### src/rtl/hazard_unit_if.sv
// Hazard-unit bundle: D/E control stream from the controller and stall/flush/forward controls back.
// master = controller/datapath side, slave = hazard_unit.
interface hazard_unit_if #(
  parameter int REG_AW = 4
);
  logic [REG_AW-1:0] RA1D;
  logic [REG_AW-1:0] RA2D;
  logic [REG_AW-1:0] WA3D;
  logic              RegWriteD;
  logic              MemtoRegD;
  logic              PCSrcD;
  logic              CondExE;
  logic              BranchTakenE;
  logic              StallF;
  logic              StallD;
  logic              FlushD;
  logic              FlushE;
  logic [1:0]        ForwardAE;
  logic [1:0]        ForwardBE;

  modport master (
    output RA1D, RA2D, WA3D, RegWriteD, MemtoRegD, PCSrcD, CondExE, BranchTakenE,
    input  StallF, StallD, FlushD, FlushE, ForwardAE, ForwardBE
  );

  modport slave (
    input  RA1D, RA2D, WA3D, RegWriteD, MemtoRegD, PCSrcD, CondExE, BranchTakenE,
    output StallF, StallD, FlushD, FlushE, ForwardAE, ForwardBE
  );
endinterface

### src/rtl/hazard_unit.sv
// Pipeline hazard unit with E/M/W shadow tags; HAZARD_FORWARD_EN selects forwarding, else RAW stalls.
// Latency: outputs are combinational (0 cycles) from shadow state and current inputs.
// Backpressure: none accepted; it generates the stall/flush controls for the pipeline itself.
module hazard_unit #(
  parameter int REG_AW = 4,
  parameter int PC_REG = 15
) (
  input logic          clk,
  input logic          reset,
  hazard_unit_if.slave hz
);

  typedef logic [REG_AW-1:0] tag_t;
  localparam tag_t PcTag = tag_t'(PC_REG);

  // The PC is never renamed through the register file, so it never creates a dependency.
  function automatic logic tagMatch(input tag_t a, input tag_t b);
    return (a == b) && (a != PcTag);
  endfunction

  logic validD;
  logic regWriteDg;
  logic pcSrcDg;

  tag_t wa3E;
  logic regWriteE;
  logic pcSrcE;
  tag_t wa3M;
  logic regWriteM;
  logic pcSrcM;
  logic pcSrcW;

  logic dataStall;
  logic pcWrPend;
  logic stallD;
  logic flushD;
  logic flushE;

  assign regWriteDg = hz.RegWriteD & validD;
  assign pcSrcDg    = hz.PCSrcD & validD;
  assign pcWrPend   = pcSrcDg | pcSrcE | pcSrcM;

`ifdef HAZARD_FORWARD_EN
  tag_t ra1E;
  tag_t ra2E;
  logic memtoRegE;
  tag_t wa3W;
  logic regWriteW;

  function automatic logic [1:0] fwdSel(input tag_t ra);
    if (tagMatch(ra, wa3M) && regWriteM)
      return 2'b10;
    else if (tagMatch(ra, wa3W) && regWriteW)
      return 2'b01;
    else
      return 2'b00;
  endfunction

  assign dataStall = validD & memtoRegE & regWriteE &
                     (tagMatch(hz.RA1D, wa3E) | tagMatch(hz.RA2D, wa3E));
  assign hz.ForwardAE = fwdSel(ra1E);
  assign hz.ForwardBE = fwdSel(ra2E);
`else
  logic unusedMemtoRegD;

  assign unusedMemtoRegD = hz.MemtoRegD;
  assign dataStall = validD &
                     ((tagMatch(hz.RA1D, wa3E) & regWriteE) | (tagMatch(hz.RA1D, wa3M) & regWriteM) |
                      (tagMatch(hz.RA2D, wa3E) & regWriteE) | (tagMatch(hz.RA2D, wa3M) & regWriteM));
  assign hz.ForwardAE = 2'b00;
  assign hz.ForwardBE = 2'b00;
`endif

  // A taken branch overrides the load stall: D and E are both squashed, so the held D is discarded.
  assign stallD     = dataStall;
  assign flushD     = pcWrPend | pcSrcW | hz.BranchTakenE;
  assign flushE     = dataStall | hz.BranchTakenE;
  assign hz.StallF  = dataStall | pcWrPend;
  assign hz.StallD  = stallD;
  assign hz.FlushD  = flushD;
  assign hz.FlushE  = flushE;

  always_ff @(posedge clk or negedge reset) begin
    if (!reset)
      validD <= 1'b0;
    else if (flushD)
      validD <= 1'b0;
    else if (!stallD)
      validD <= 1'b1;
  end

  // E stage loads a clean bubble both when flushed and when D holds no valid instruction.
  always_ff @(posedge clk or negedge reset) begin
    if (!reset) begin
      wa3E      <= '0;
      regWriteE <= 1'b0;
      pcSrcE    <= 1'b0;
`ifdef HAZARD_FORWARD_EN
      ra1E      <= '0;
      ra2E      <= '0;
      memtoRegE <= 1'b0;
`endif
    end else if (flushE || !validD) begin
      wa3E      <= '0;
      regWriteE <= 1'b0;
      pcSrcE    <= 1'b0;
`ifdef HAZARD_FORWARD_EN
      ra1E      <= '0;
      ra2E      <= '0;
      memtoRegE <= 1'b0;
`endif
    end else begin
      wa3E      <= hz.WA3D;
      regWriteE <= regWriteDg;
      pcSrcE    <= pcSrcDg;
`ifdef HAZARD_FORWARD_EN
      ra1E      <= hz.RA1D;
      ra2E      <= hz.RA2D;
      memtoRegE <= hz.MemtoRegD;
`endif
    end
  end

  always_ff @(posedge clk or negedge reset) begin
    if (!reset) begin
      wa3M      <= '0;
      regWriteM <= 1'b0;
      pcSrcM    <= 1'b0;
      pcSrcW    <= 1'b0;
`ifdef HAZARD_FORWARD_EN
      wa3W      <= '0;
      regWriteW <= 1'b0;
`endif
    end else begin
      wa3M      <= wa3E;
      regWriteM <= regWriteE & hz.CondExE;
      pcSrcM    <= (pcSrcE & hz.CondExE) | hz.BranchTakenE;
      pcSrcW    <= pcSrcM;
`ifdef HAZARD_FORWARD_EN
      wa3W      <= wa3M;
      regWriteW <= regWriteM;
`endif
    end
  end

endmodule

### src/flat_wrapper.sv
// flat-port wrapper written by rule: the top's interface ports become plain ports
module hazard_unit_flat 
#(
  parameter int REG_AW = 4,
  parameter int PC_REG = 15
)
  (clk, reset, hz_RA1D, hz_RA2D, hz_WA3D, hz_RegWriteD, hz_MemtoRegD, hz_PCSrcD, hz_CondExE, hz_BranchTakenE, hz_StallF, hz_StallD, hz_FlushD, hz_FlushE, hz_ForwardAE, hz_ForwardBE);
  hazard_unit_if #(.REG_AW(REG_AW)) hz_i ();
  input logic clk;
  input logic reset;
  input wire logic [$bits(hz_i.RA1D)-1:0] hz_RA1D;
  input wire logic [$bits(hz_i.RA2D)-1:0] hz_RA2D;
  input wire logic [$bits(hz_i.WA3D)-1:0] hz_WA3D;
  input wire logic [$bits(hz_i.RegWriteD)-1:0] hz_RegWriteD;
  input wire logic [$bits(hz_i.MemtoRegD)-1:0] hz_MemtoRegD;
  input wire logic [$bits(hz_i.PCSrcD)-1:0] hz_PCSrcD;
  input wire logic [$bits(hz_i.CondExE)-1:0] hz_CondExE;
  input wire logic [$bits(hz_i.BranchTakenE)-1:0] hz_BranchTakenE;
  output wire logic [$bits(hz_i.StallF)-1:0] hz_StallF;
  output wire logic [$bits(hz_i.StallD)-1:0] hz_StallD;
  output wire logic [$bits(hz_i.FlushD)-1:0] hz_FlushD;
  output wire logic [$bits(hz_i.FlushE)-1:0] hz_FlushE;
  output wire logic [$bits(hz_i.ForwardAE)-1:0] hz_ForwardAE;
  output wire logic [$bits(hz_i.ForwardBE)-1:0] hz_ForwardBE;
  assign hz_i.RA1D = hz_RA1D;
  assign hz_i.RA2D = hz_RA2D;
  assign hz_i.WA3D = hz_WA3D;
  assign hz_i.RegWriteD = hz_RegWriteD;
  assign hz_i.MemtoRegD = hz_MemtoRegD;
  assign hz_i.PCSrcD = hz_PCSrcD;
  assign hz_i.CondExE = hz_CondExE;
  assign hz_i.BranchTakenE = hz_BranchTakenE;
  assign hz_StallF = hz_i.StallF;
  assign hz_StallD = hz_i.StallD;
  assign hz_FlushD = hz_i.FlushD;
  assign hz_FlushE = hz_i.FlushE;
  assign hz_ForwardAE = hz_i.ForwardAE;
  assign hz_ForwardBE = hz_i.ForwardBE;
  hazard_unit #(.REG_AW(REG_AW), .PC_REG(PC_REG)) u_core (.clk(clk), .reset(reset), .hz(hz_i));
endmodule
### config.mk
export PLATFORM = asap7
export DESIGN_NAME = hazard_unit_flat
export DESIGN_NICKNAME = d
export VERILOG_FILES = /design/src/rtl/hazard_unit_if.sv /design/src/rtl/hazard_unit.sv /design/src/flat_wrapper.sv
export SDC_FILE = /design/constraint.sdc
export NUM_CORES = 1
export LEC_CHECK = 0
export BUFFER_PORTS_ARGS = -buffer_cell BUFx3_ASAP7_75t_R
export CAP_MARGIN = 10
export CORE_MARGIN = 2
export CORE_UTILIZATION = 55
export CORNER = BC
export CTS_CLUSTER_SIZE = 24
export DETAILED_ROUTE_END_ITERATION = 12
export GPL_ROUTABILITY_DRIVEN = 0
export PLACE_DENSITY = 0.95
export SLEW_MARGIN = 20
export SYNTH_ARGS = -nofsm -noshare
export SYNTH_HDL_FRONTEND = slang
export SYNTH_SLANG_ARGS = --single-unit
### constraint.sdc
# times in ps, capacitances in fF
create_clock -name clk -period 370 [get_ports clk]
set_input_delay 18.5 -clock clk [delete_from_list [all_inputs] [get_ports clk]]
set_output_delay 18.5 -clock clk [all_outputs]
set_load 1 [all_outputs]
==> impl_metrics.toml, run 1 <==
[status]
run_status = "complete, no violations"

[sta]
rsz0062_at_grt = "false"
max_clock_freq_mhz = 4540
setup_ws_ps = 150
period_share = 0.595
holdWs_ps = 9.79
finalSetupTns_ps = 0
slew_viol_final = 0
fin_skew_ps = 2.03
setup_viol = 0
worst_slew_pin_slew_ps = 44.5
finalHoldViolCount = 0
relSlewSlack = 0.861
fin_crit_ps = 220

[route]
routed-wl-m4_um = 24
final_antenna_net_count = 0
dr_wl_m3_um = 125
routed_via_density = 5.35
drt_iter0_drc = 34
top_layer = "M5"
drc = 0
vias = 835
wl_m2_um = 74
route.detailed.wl_per_inst_um = 1.52
drt_wl_total_um = 237
dr.pass1.iters = 2

[power]
p_total_uw = 91.0
vdd.ir_drop.worst_mv = 1.75
powerDensity_mw_per_mm2 = 5560
power.leakage_uw = 0.00866

[logic_synthesis]
avgSynthCellArea_um2 = 0.158
syn-cell-area_um2 = 12.2
yosys_warnings = 1
synth.distinct_cells = 21
ys_seq_area_frac = 0.436
ys_seq_elements = 14
syn_inst = 77

[die]
fp-row-count = 16
ios = 27
die_x_um = 8.70
core_um2 = 20.1
die_h_um = 8.70
dieArea_um2 = 75.7
start_util = 0.606

[setup_path]
crit_start = "u_core.wa3M[0]"
regToRegSetupSlack_ps = 191
startpoint_type = "flip-flop"
cp.required_ps = 352
end_kind = "output pin"
arrival_ps = 202
critical_path_class = "reg2out"
r2r-start = "u_core.wa3E[2]"
worstPathMaxFanout = 3

[layout]
final_cells = 156
n_antenna_cell = 0
fin_nets = 145
layout_commonest_cell = "BUFx3"
final_cell_mix = "BUFx3, BUFx2, DFFASRHQNx1, TIEHIx1"
syn_to_final_growth_pct = 34.5
drive_gt1_frac = 0.468

[clock_tree]
cts.reportedPaths.clkPinSlew_ps = 17
cts_sinks = 14
cts_buffers = 3
cts.path.max_buffers = 2
postCtsSetupBuffers = 0
insertion_delay_ps = 30
cts_tree = "built"
root_buffer = "BUFx2"
post_cts_resized = 0
htree_levels = 1

[grt]
grt_pass1_wl_um = 385
grtUsageTotal = 0.0406
grt_pass1_vias = 866
grt_max_degree = 15
overflow = 0

[flow_run]
drv_cap = 0

[worst_hold_path]
hold_class = "in2reg"
hold_start = "hz_RegWriteD"

[placement]
dp_hpwl_um = 199
dp.cells = 142
io_buffers = 21
post-place-ws_ps = 183
state kept, by name (all words and copies together) (netlist names):
register and cells:
u_core.pcSrcM 1, u_core.regWriteE 1, u_core.validD 1, u_core.wa3E 4, u_core.wa3M 4, u_core.pcSrcW 1
u_core.regWriteM 1, u_core.pcSrcE 1
layer usage:
layer / up-vias / GRT usage
M7: - / 0
M6: 0 / 0
M5: 0 / 0.0194
M4: 16 / 0.0176
M3: 58 / 0.0879
M2: 447 / 0.0721
M1: 314 / -
where the power goes:
| group | internal, uW | leakage (uW) | switching, uW |
|---|---|---|---|
| clock network | 11.0 | 0.000130 | 16.3 |
| registers | 35.6 | 0.00145 | 1.47 |
| logic | 15.9 | 0.00709 | 10.8 |
metrics by stage:
stage          cell area [um2]   util
2_1_floorplan             12.9      -
3_3_place_gp              15.3  0.765
3_5_place_dp              15.3  0.765
4_1_cts                   16.4  0.815
5_1_grt                   16.4  0.815
6_report                  16.4  0.815
worst paths after layout:
path | to | depth (start not counted)
max in group asynchronous | u_core.wa3M[3] | 3
hold reg to reg | u_core.wa3M[1] | 1
setup reg to reg | u_core.wa3E[3] | 5
min in group asynchronous | u_core.pcSrcM | 3
setup / recovery | hz_FlushE | 6
hold / removal | u_core.regWriteE | 3
area by class of cell:
| class | instances | area, um2 |
|---|---|---|
| tie | 18 | 0.787 |
| multi-input combinational | 45 | 5.95 |
| tap | 32 | 0.933 |
| inverter | 12 | 0.525 |
| timing repair buffer | 32 | 2.64 |
| clock buffer | 3 | 0.219 |
| sequential | 14 | 5.31 |
| fill | 96 | 3.70 |
worst max-delay path, stage by stage (launching register included):
cell         delay, ps
DFFASRHQNx1         52
XNOR2x1             20
OR3x1               20
OR4x1               30
AND3x1              22
OAI21x1             11
BUFx3               15
synthesized netlist by cell type:
cell type	n	area [um2]
AOI21x1	1	0.117
AND5x2	1	0.292
OR4x1	2	0.204
TIELOx1	1	0.0437
TIEHIx1	1	0.0437
AO21x1	1	0.0875
AND4x1	3	0.306
OAI21x1	1	0.117
DFFASRHQNx1	14	5.31
BUFx2	4	0.292
NOR2x1	1	0.0875
OR3x1	6	0.525
AND2x4	6	0.875
OA21x2	1	0.102
AND2x2	1	0.0875
AND3x1	3	0.262
OA22x2	1	0.146
XNOR2x1	4	0.700
AND4x2	1	0.117
INVx1	12	0.525
XNOR2x2	12	1.92
repair_timing:
action / CTS / global route
hold buffers: 11 / 0
setup endpoints to repair: 0 / 0
hold endpoints to repair: 22 / 0
logic make-up (layout without fill, tap and decap cells):
group / after synthesis / in the layout / synth area share
DFF: 14 / 14 / 0.436
AOI/OAI and AO/OA: 5 / 5 / 0.0468
xor gates and xnor gates: 16 / 16 / 0.216
and+or+nand+nor: 24 / 24 / 0.227
other: 2 / 18 / 0.00719
buffers and inverters: 16 / 47 / 0.0671
(Power assumes the default switching activity.)
==> inputs of run 2 (changes only) <==
--- a/config.mk
+++ b/config.mk
@@ -5,15 +5,16 @@
 export SDC_FILE = /design/constraint.sdc
 export NUM_CORES = 1
 export LEC_CHECK = 0
+export ABC_AREA = 1
 export BUFFER_PORTS_ARGS = -buffer_cell BUFx3_ASAP7_75t_R
 export CAP_MARGIN = 10
 export CORE_MARGIN = 2
-export CORE_UTILIZATION = 55
+export CORE_UTILIZATION = 52
 export CORNER = BC
 export CTS_CLUSTER_SIZE = 24
 export DETAILED_ROUTE_END_ITERATION = 12
 export GPL_ROUTABILITY_DRIVEN = 0
-export PLACE_DENSITY = 0.95
+export PLACE_DENSITY = 0.91
 export SLEW_MARGIN = 20
 export SYNTH_ARGS = -nofsm -noshare
 export SYNTH_HDL_FRONTEND = slang
==> constraint.sdc (replaced) <==
# times in ps, capacitances in fF
create_clock -name clk -period 210 [get_ports clk]
set_input_delay 10.5 -clock clk [delete_from_list [all_inputs] [get_ports clk]]
set_output_delay 10.5 -clock clk [all_outputs]
set_load 1 [all_outputs]
==> run 2 against run 1 <==
Wire length increased by 2.1%. Worst hold slack got worse by 9.1 ps. Final cell count increased by 11%. Critical endpoint unchanged. Power increased by 110%. Non-clock buffer count increased by 3.
==> impl_metrics.toml, run 2 <==
[status]
run_status = "complete, no violations"

[setup_path]
arrival_ps = 198
cp.required_ps = 200
critical_path_class = "reg2out"
worstPathMaxFanout = 3
startpoint_type = "flip-flop"
end_kind = "output pin"

[power]
clkPwrFrac = 0.380
combPwrFrac = 0.280
p_int_uw = 132
pwr-share-seq = 0.340
swShare = 0.305
power.leakage_uw = 0.00923
powerDensity_mw_per_mm2 = 10800
vdd.ir_drop.worst_mv = 3.68
p_sw_uw = 58.0

[logic_synthesis]
synth_common_cells = "INVx1, NOR2x1, XNOR2x2"
syn-cell-area_um2 = 12.9
synth.largest_area_cell = "DFFASRHQNx1"
yosysMostFrequentCell = "INVx1"
avgSynthCellArea_um2 = 0.146
yosys_warnings = 1
syn_inst = 88
ys_seq_elements = 14
synth.distinct_cells = 18
synth_top_cell_area_share = 0.413
synthTopCellsByArea = "DFFASRHQNx1, XNOR2x2, NOR2x1, INVx1, NAND3x1"
ys_seq_area_frac = 0.413
synth-main-ff-cell = "DFFASRHQNx1"
async_flop_share = 1.00

[placement]
dp_hpwl_um = 206
dp.cells = 155
io_buffers = 21

[route]
final_antenna_net_count = 0
routed_via_density = 4.83
drc = 0
drt_wl_total_um = 242
route.detailed.wl_per_inst_um = 1.40
vias = 836
drt_iter0_drc = 14
dr.pass1.iters = 2

[grt]
grt_max_degree = 15
grt_pass1_vias = 897
grt_pass1_wl_um = 400
grtUsageTotal = 0.0396
overflow = 0

[layout]
top_regs = "u_core.wa3E: 4 flops, u_core.wa3M: 4 flops"
fill_cells = 114
final_cells = 173
final_cell_mix = "BUFx3, INVx1, XNOR2x2, NOR2x1"
n_antenna_cell = 0
layout_commonest_cell = "BUFx3"
drive_gt1_frac = 0.453
fin_nets = 159
syn_to_final_growth_pct = 36.6

[worst_hold_path]
hold_class = "in2reg"

[sta]
rsz0062_at_grt = "true"
slew_viol_final = 0
setup_viol = 0
fin_skew_ps = 2.74
worst_slew_pin_slew_ps = 43.5
finalSetupTns_ps = 0
relSlewSlack = 0.864
fin_crit_ps = 209
max_clock_freq_mhz = 4790
finalHoldViolCount = 0
period_share = 0.994

[clock_tree]
root_buffer = "BUFx2"
cts.path.max_buffers = 2
htree_levels = 1
cts_sinks = 14
cts.reportedPaths.clkPinSlew_ps = 18
cts_tree = "built"
cts_buffers = 3
insertion_delay_ps = 31
post_cts_resized = 0

[die]
ios = 27
fp-row-count = 17
dieArea_um2 = 80.5
core_um2 = 22.6
start_util = 0.570
die_h_um = 8.97
die_x_um = 8.97

[flow_run]
drv_cap = 0
==> run 2: changes by cell type after synthesis, sizes merged, moves of 5 or more <==
cell   change
NAND2      +5
NOR2      +17
AND2       -5
OR3        -6
INV        +5
NAND3      +5
==> run 2: path summary, 6_finish.rpt <==
check | slack, ps | endpoint | cells past startpoint | startpoint
min in group asynchronous | 3 | u_core.wa3M[0] | 3 | reset
hold reg to reg | 35 | u_core.pcSrcW | 1 | u_core.pcSrcM
setup reg to reg | 16 | u_core.wa3E[1] | 9 | u_core.wa3E[2]
hold / removal | 0.7 | u_core.wa3E[2] | 4 | hz_WA3D[2]
setup / recovery | 1 | hz_FlushE | 9 | u_core.wa3E[2]
max in group asynchronous | 196 | u_core.regWriteE | 3 | reset
==> run 2: cells by family (layout without fill, tap and decap cells) <==
logic type	after synthesis	after routing	share of synthesized area
flip-flops	14	14	0.413
AO/OA/AOI/OAI	4	4	0.0363
XOR/XNOR	16	16	0.200
AND/OR/NAND/NOR	31	31	0.263
buffers and inverters	21	56	0.0816
other	2	18	0.00680
==> run 2: stage by stage <==
step / total power, uW / utilization / hold slack (ps) / instance area [um2] / setup slack [ps]
6_report: 190 / 0.779 / 0.720 / 17.6 / 1.35
5_1_grt: 196 / 0.779 / 0.312 / 17.6 / -6.78
4_1_cts: 191 / 0.771 / 0.684 / 17.4 / 3.04
3_5_place_dp: 115 / 0.714 / 15.1 / 16.1 / 33.7
3_3_place_gp: 114 / 0.714 / 15.0 / 16.1 / 36.4
2_1_floorplan: 98.8 / - / -6.40 / 13.6 / 51.2
==> run 2: worst max-delay path, stage by stage (launching register included) <==
cell,delay (ps)
DFFASRHQNx1,52
XNOR2x2,26
NOR2x1,10
NAND3x1,14
AOI21x1,14
NOR2x2,12
NOR2x2,9
INVx2,9
NAND2x1,7
BUFx3,14
==> run 2: per-layer routing <==
metal  routed length, um  up-vias  GRT usage
M1                     -      334          -
M2                    73      439     0.0706
M3                   135       44     0.0875
M4                    18       19     0.0171
M5                    14        0     0.0162
M6                     0        0          0
M7                     0        -          0
==> run 2: what timing repair did <==
| item | 4_1_cts | 5_1_grt |
|---|---|---|
| pin swaps | 1 | 3 |
| setup endpoints to repair | 2 | 2 |
| hold buffers | 10 | 0 |
| endpoints found under the hold margin | 22 | 0 |
| setup buffers | 2 | 2 |
==> run 2: final cells by class <==
| type | count | area (um2) | area share |
|---|---|---|---|
| clock buffer | 4 | 0.394 | 0.0224 |
| inverter | 17 | 0.758 | 0.0432 |
| multi-input combinational | 51 | 6.42 | 0.365 |
| sequential | 14 | 5.31 | 0.302 |
| tap | 34 | 0.991 | 0.0564 |
| tie | 18 | 0.787 | 0.0448 |
| timing repair buffer | 35 | 2.92 | 0.166 |
==> run 2: power groups by stage <==
| stage | sequential (uW) | combinational (uW) | clock (uW) |
|---|---|---|---|
| after floorplan | 66.2 | 32.6 | 0 |
| after global placement | 66.3 | 47.8 | 0 |
| after detailed placement | 66.5 | 48.7 | 0 |
| after CTS | 64.7 | 53.1 | 72.8 |
| after global routing | 64.8 | 55.7 | 75.3 |
| final | 64.7 | 53.3 | 72.4 |
==> inputs of run 3 (changes only) <==
--- a/config.mk
+++ b/config.mk
@@ -14,8 +14,10 @@
 export CTS_CLUSTER_SIZE = 24
 export DETAILED_ROUTE_END_ITERATION = 12
 export GPL_ROUTABILITY_DRIVEN = 0
+export HOLD_SLACK_MARGIN = 8.0
 export PLACE_DENSITY = 0.91
 export SLEW_MARGIN = 20
 export SYNTH_ARGS = -nofsm -noshare
 export SYNTH_HDL_FRONTEND = slang
 export SYNTH_SLANG_ARGS = --single-unit
+export TNS_END_PERCENT = 5
==> run 3 against run 2 <==
Power is 1.8% higher. Fmax is 0.32% lower. Utilization is 2.2 points higher. Worst hold slack better by 12 ps. Design area is 2.8% higher. Clock skew is 0.40 ps lower. Sequential share of layout area is 0.83 points lower. First-iteration DRC count is 43% higher. Global-route usage is 0.15 points higher. Largest power group unchanged.
==> impl_metrics.toml, run 3 (same netlist as run 2, synthesis figures left out) <==
[layout]
fill_cells = 104
top_regs = "u_core.wa3E: 4 flops, u_core.wa3M: 4 flops"
n_antenna_cell = 0
final_util = 0.801
final_cell_mix = "BUFx3, BUFx2, INVx1, XNOR2x2, NOR2x1"
fin_nets = 166
drive_gt1_frac = 0.479
syn_to_final_growth_pct = 40.5
layout_commonest_cell = "BUFx3"
stdcell_area_um2 = 18.1

[clock_tree]
cts_tree = "built"
cts_buffers = 3
post_cts_resized = 0
insertion_delay_ps = 31
cts.path.max_buffers = 2
cts.reportedPaths.clkPinSlew_ps = 19
root_buffer = "BUFx2"
cts_sinks = 14
htree_levels = 1

[worst_hold_path]
hold_class = "in2reg"
hold_start = "hz_BranchTakenE"

[sta]
period_share = 0.997
worst_slew_pin_slew_ps = 44.4
max_clock_freq_mhz = 4780
fin_crit_ps = 209
setup_viol = 0
relSlewSlack = 0.861
rsz0062_at_grt = "true"
slew_viol_final = 0
fin_skew_ps = 2.34
finalHoldViolCount = 0

[route]
dr.pass1.iters = 4
routed_via_density = 4.91
routed-wl-m4_um = 21
drc = 0
drt_iter0_drc = 20
wl_m2_um = 73
dr_wl_m3_um = 144
final_antenna_net_count = 0
route.detailed.wl_per_inst_um = 1.42
vias = 883
drt_wl_total_um = 256

[power]
power.leakage_uw = 0.00947
p_total_uw = 194
vdd.ir_drop.worst_mv = 3.18
powerDensity_mw_per_mm2 = 10700

[grt]
m3_usage = 0.0926
grt_max_degree = 15
grt_pass1_wl_um = 416
grt_pass1_vias = 920
grt.busiest_layer = "M3"
grtUsageTotal = 0.0411
use_m4 = 0.0165
use_m2 = 0.0707
overflow = 0

[placement]
placed_cell_area_um2 = 16.1
io_buffers = 21
dp_hpwl_um = 206

[flow_run]
drv_cap = 0

[setup_path]
arrival_ps = 199
startpoint_type = "flip-flop"
end_kind = "output pin"
regToRegSetupSlack_ps = 15
critical_path_class = "reg2out"
cp.required_ps = 200
crit_start = "u_core.wa3E[3]"
r2r-start = "u_core.wa3E[3]"
worstPathMaxFanout = 3

[status]
run_status = "complete, no violations"

[die]
die_x_um = 8.97
die_h_um = 8.97
core_um2 = 22.6
fp-row-count = 17
dieArea_um2 = 80.5
ios = 27
start_util = 0.570
-- run 3: cell count changes in the layout (fill, tap and decap cells not counted), sizes merged --
cell  previous run  this run
BUF             39        46
-- run 3: worst paths after layout --
path / to / depth (start not counted)
worst max register to register: u_core.wa3E[1] / 9
max in group asynchronous: u_core.wa3M[2] / 4
worst max-delay path: hz_FlushE / 9
worst min register to register: u_core.pcSrcW / 1
min in group asynchronous: u_core.wa3M[1] / 4
worst min-delay path: u_core.pcSrcM / 4
-- run 3: what timing repair did --
action                                  4_1_cts  5_1_grt
endpoints found under the setup margin        2        2
pin swaps                                     1        1
endpoints found under the hold margin        23        0
cloned                                        0        0
hold buffers                                 18        0
setup buffers                                 2        1
-- run 3: cell type report --
cell class,count,area [um2],area share
Tie cell,18,0.787,0.0436
Timing Repair Buffer,42,3.41,0.189
Inverter,17,0.758,0.0420
Sequential cell,14,5.31,0.294
Tap cell,34,0.991,0.0549
Multi-Input combinational cell,51,6.42,0.355
Clock buffer,4,0.394,0.0218
-- run 3: report_power, final --
group          leakage [uW]  internal [uW]  switching [uW]  total (uW)
Combinational       0.00774           31.7            25.0        56.7
Clock              0.000283           40.6            31.8        72.3
Sequential          0.00145           62.6            2.14        64.7
-- run 3: worst max-delay path, cell delays in order (launching register included) --
cell and delay, ps:
DFFASRHQNx1 52, XNOR2x2 26, NOR2x1 10, NAND3x1 14, AOI21x1 14, NOR2x2 12
NOR2x2 9, INVx2 9, NAND2x1 7, BUFx3 14
-- run 3: metal layers --
metal / share of wire / vias up
M1: - / 348
M7: 0 / -
M6: 0 / 0
M2: 0.29 / 465
M3: 0.56 / 48
M4: 0.082 / 22
M5: 0.063 / 0
-- run 3: metrics by stage --
step / cells / hold WS (ps) / TNS (ps) / setup slack (ps)
4_1_cts: 179 / 11.5 / 0 / 3.04
2_1_floorplan: 104 / -6.40 / 0 / 51.2
3_5_place_dp: 155 / 15.1 / 0 / 33.7
5_1_grt: 180 / 12.3 / -9.34 / -5.80
3_3_place_gp: 155 / 15.0 / 0 / 36.4
6_report: 180 / 12.6 / 0 / 0.675
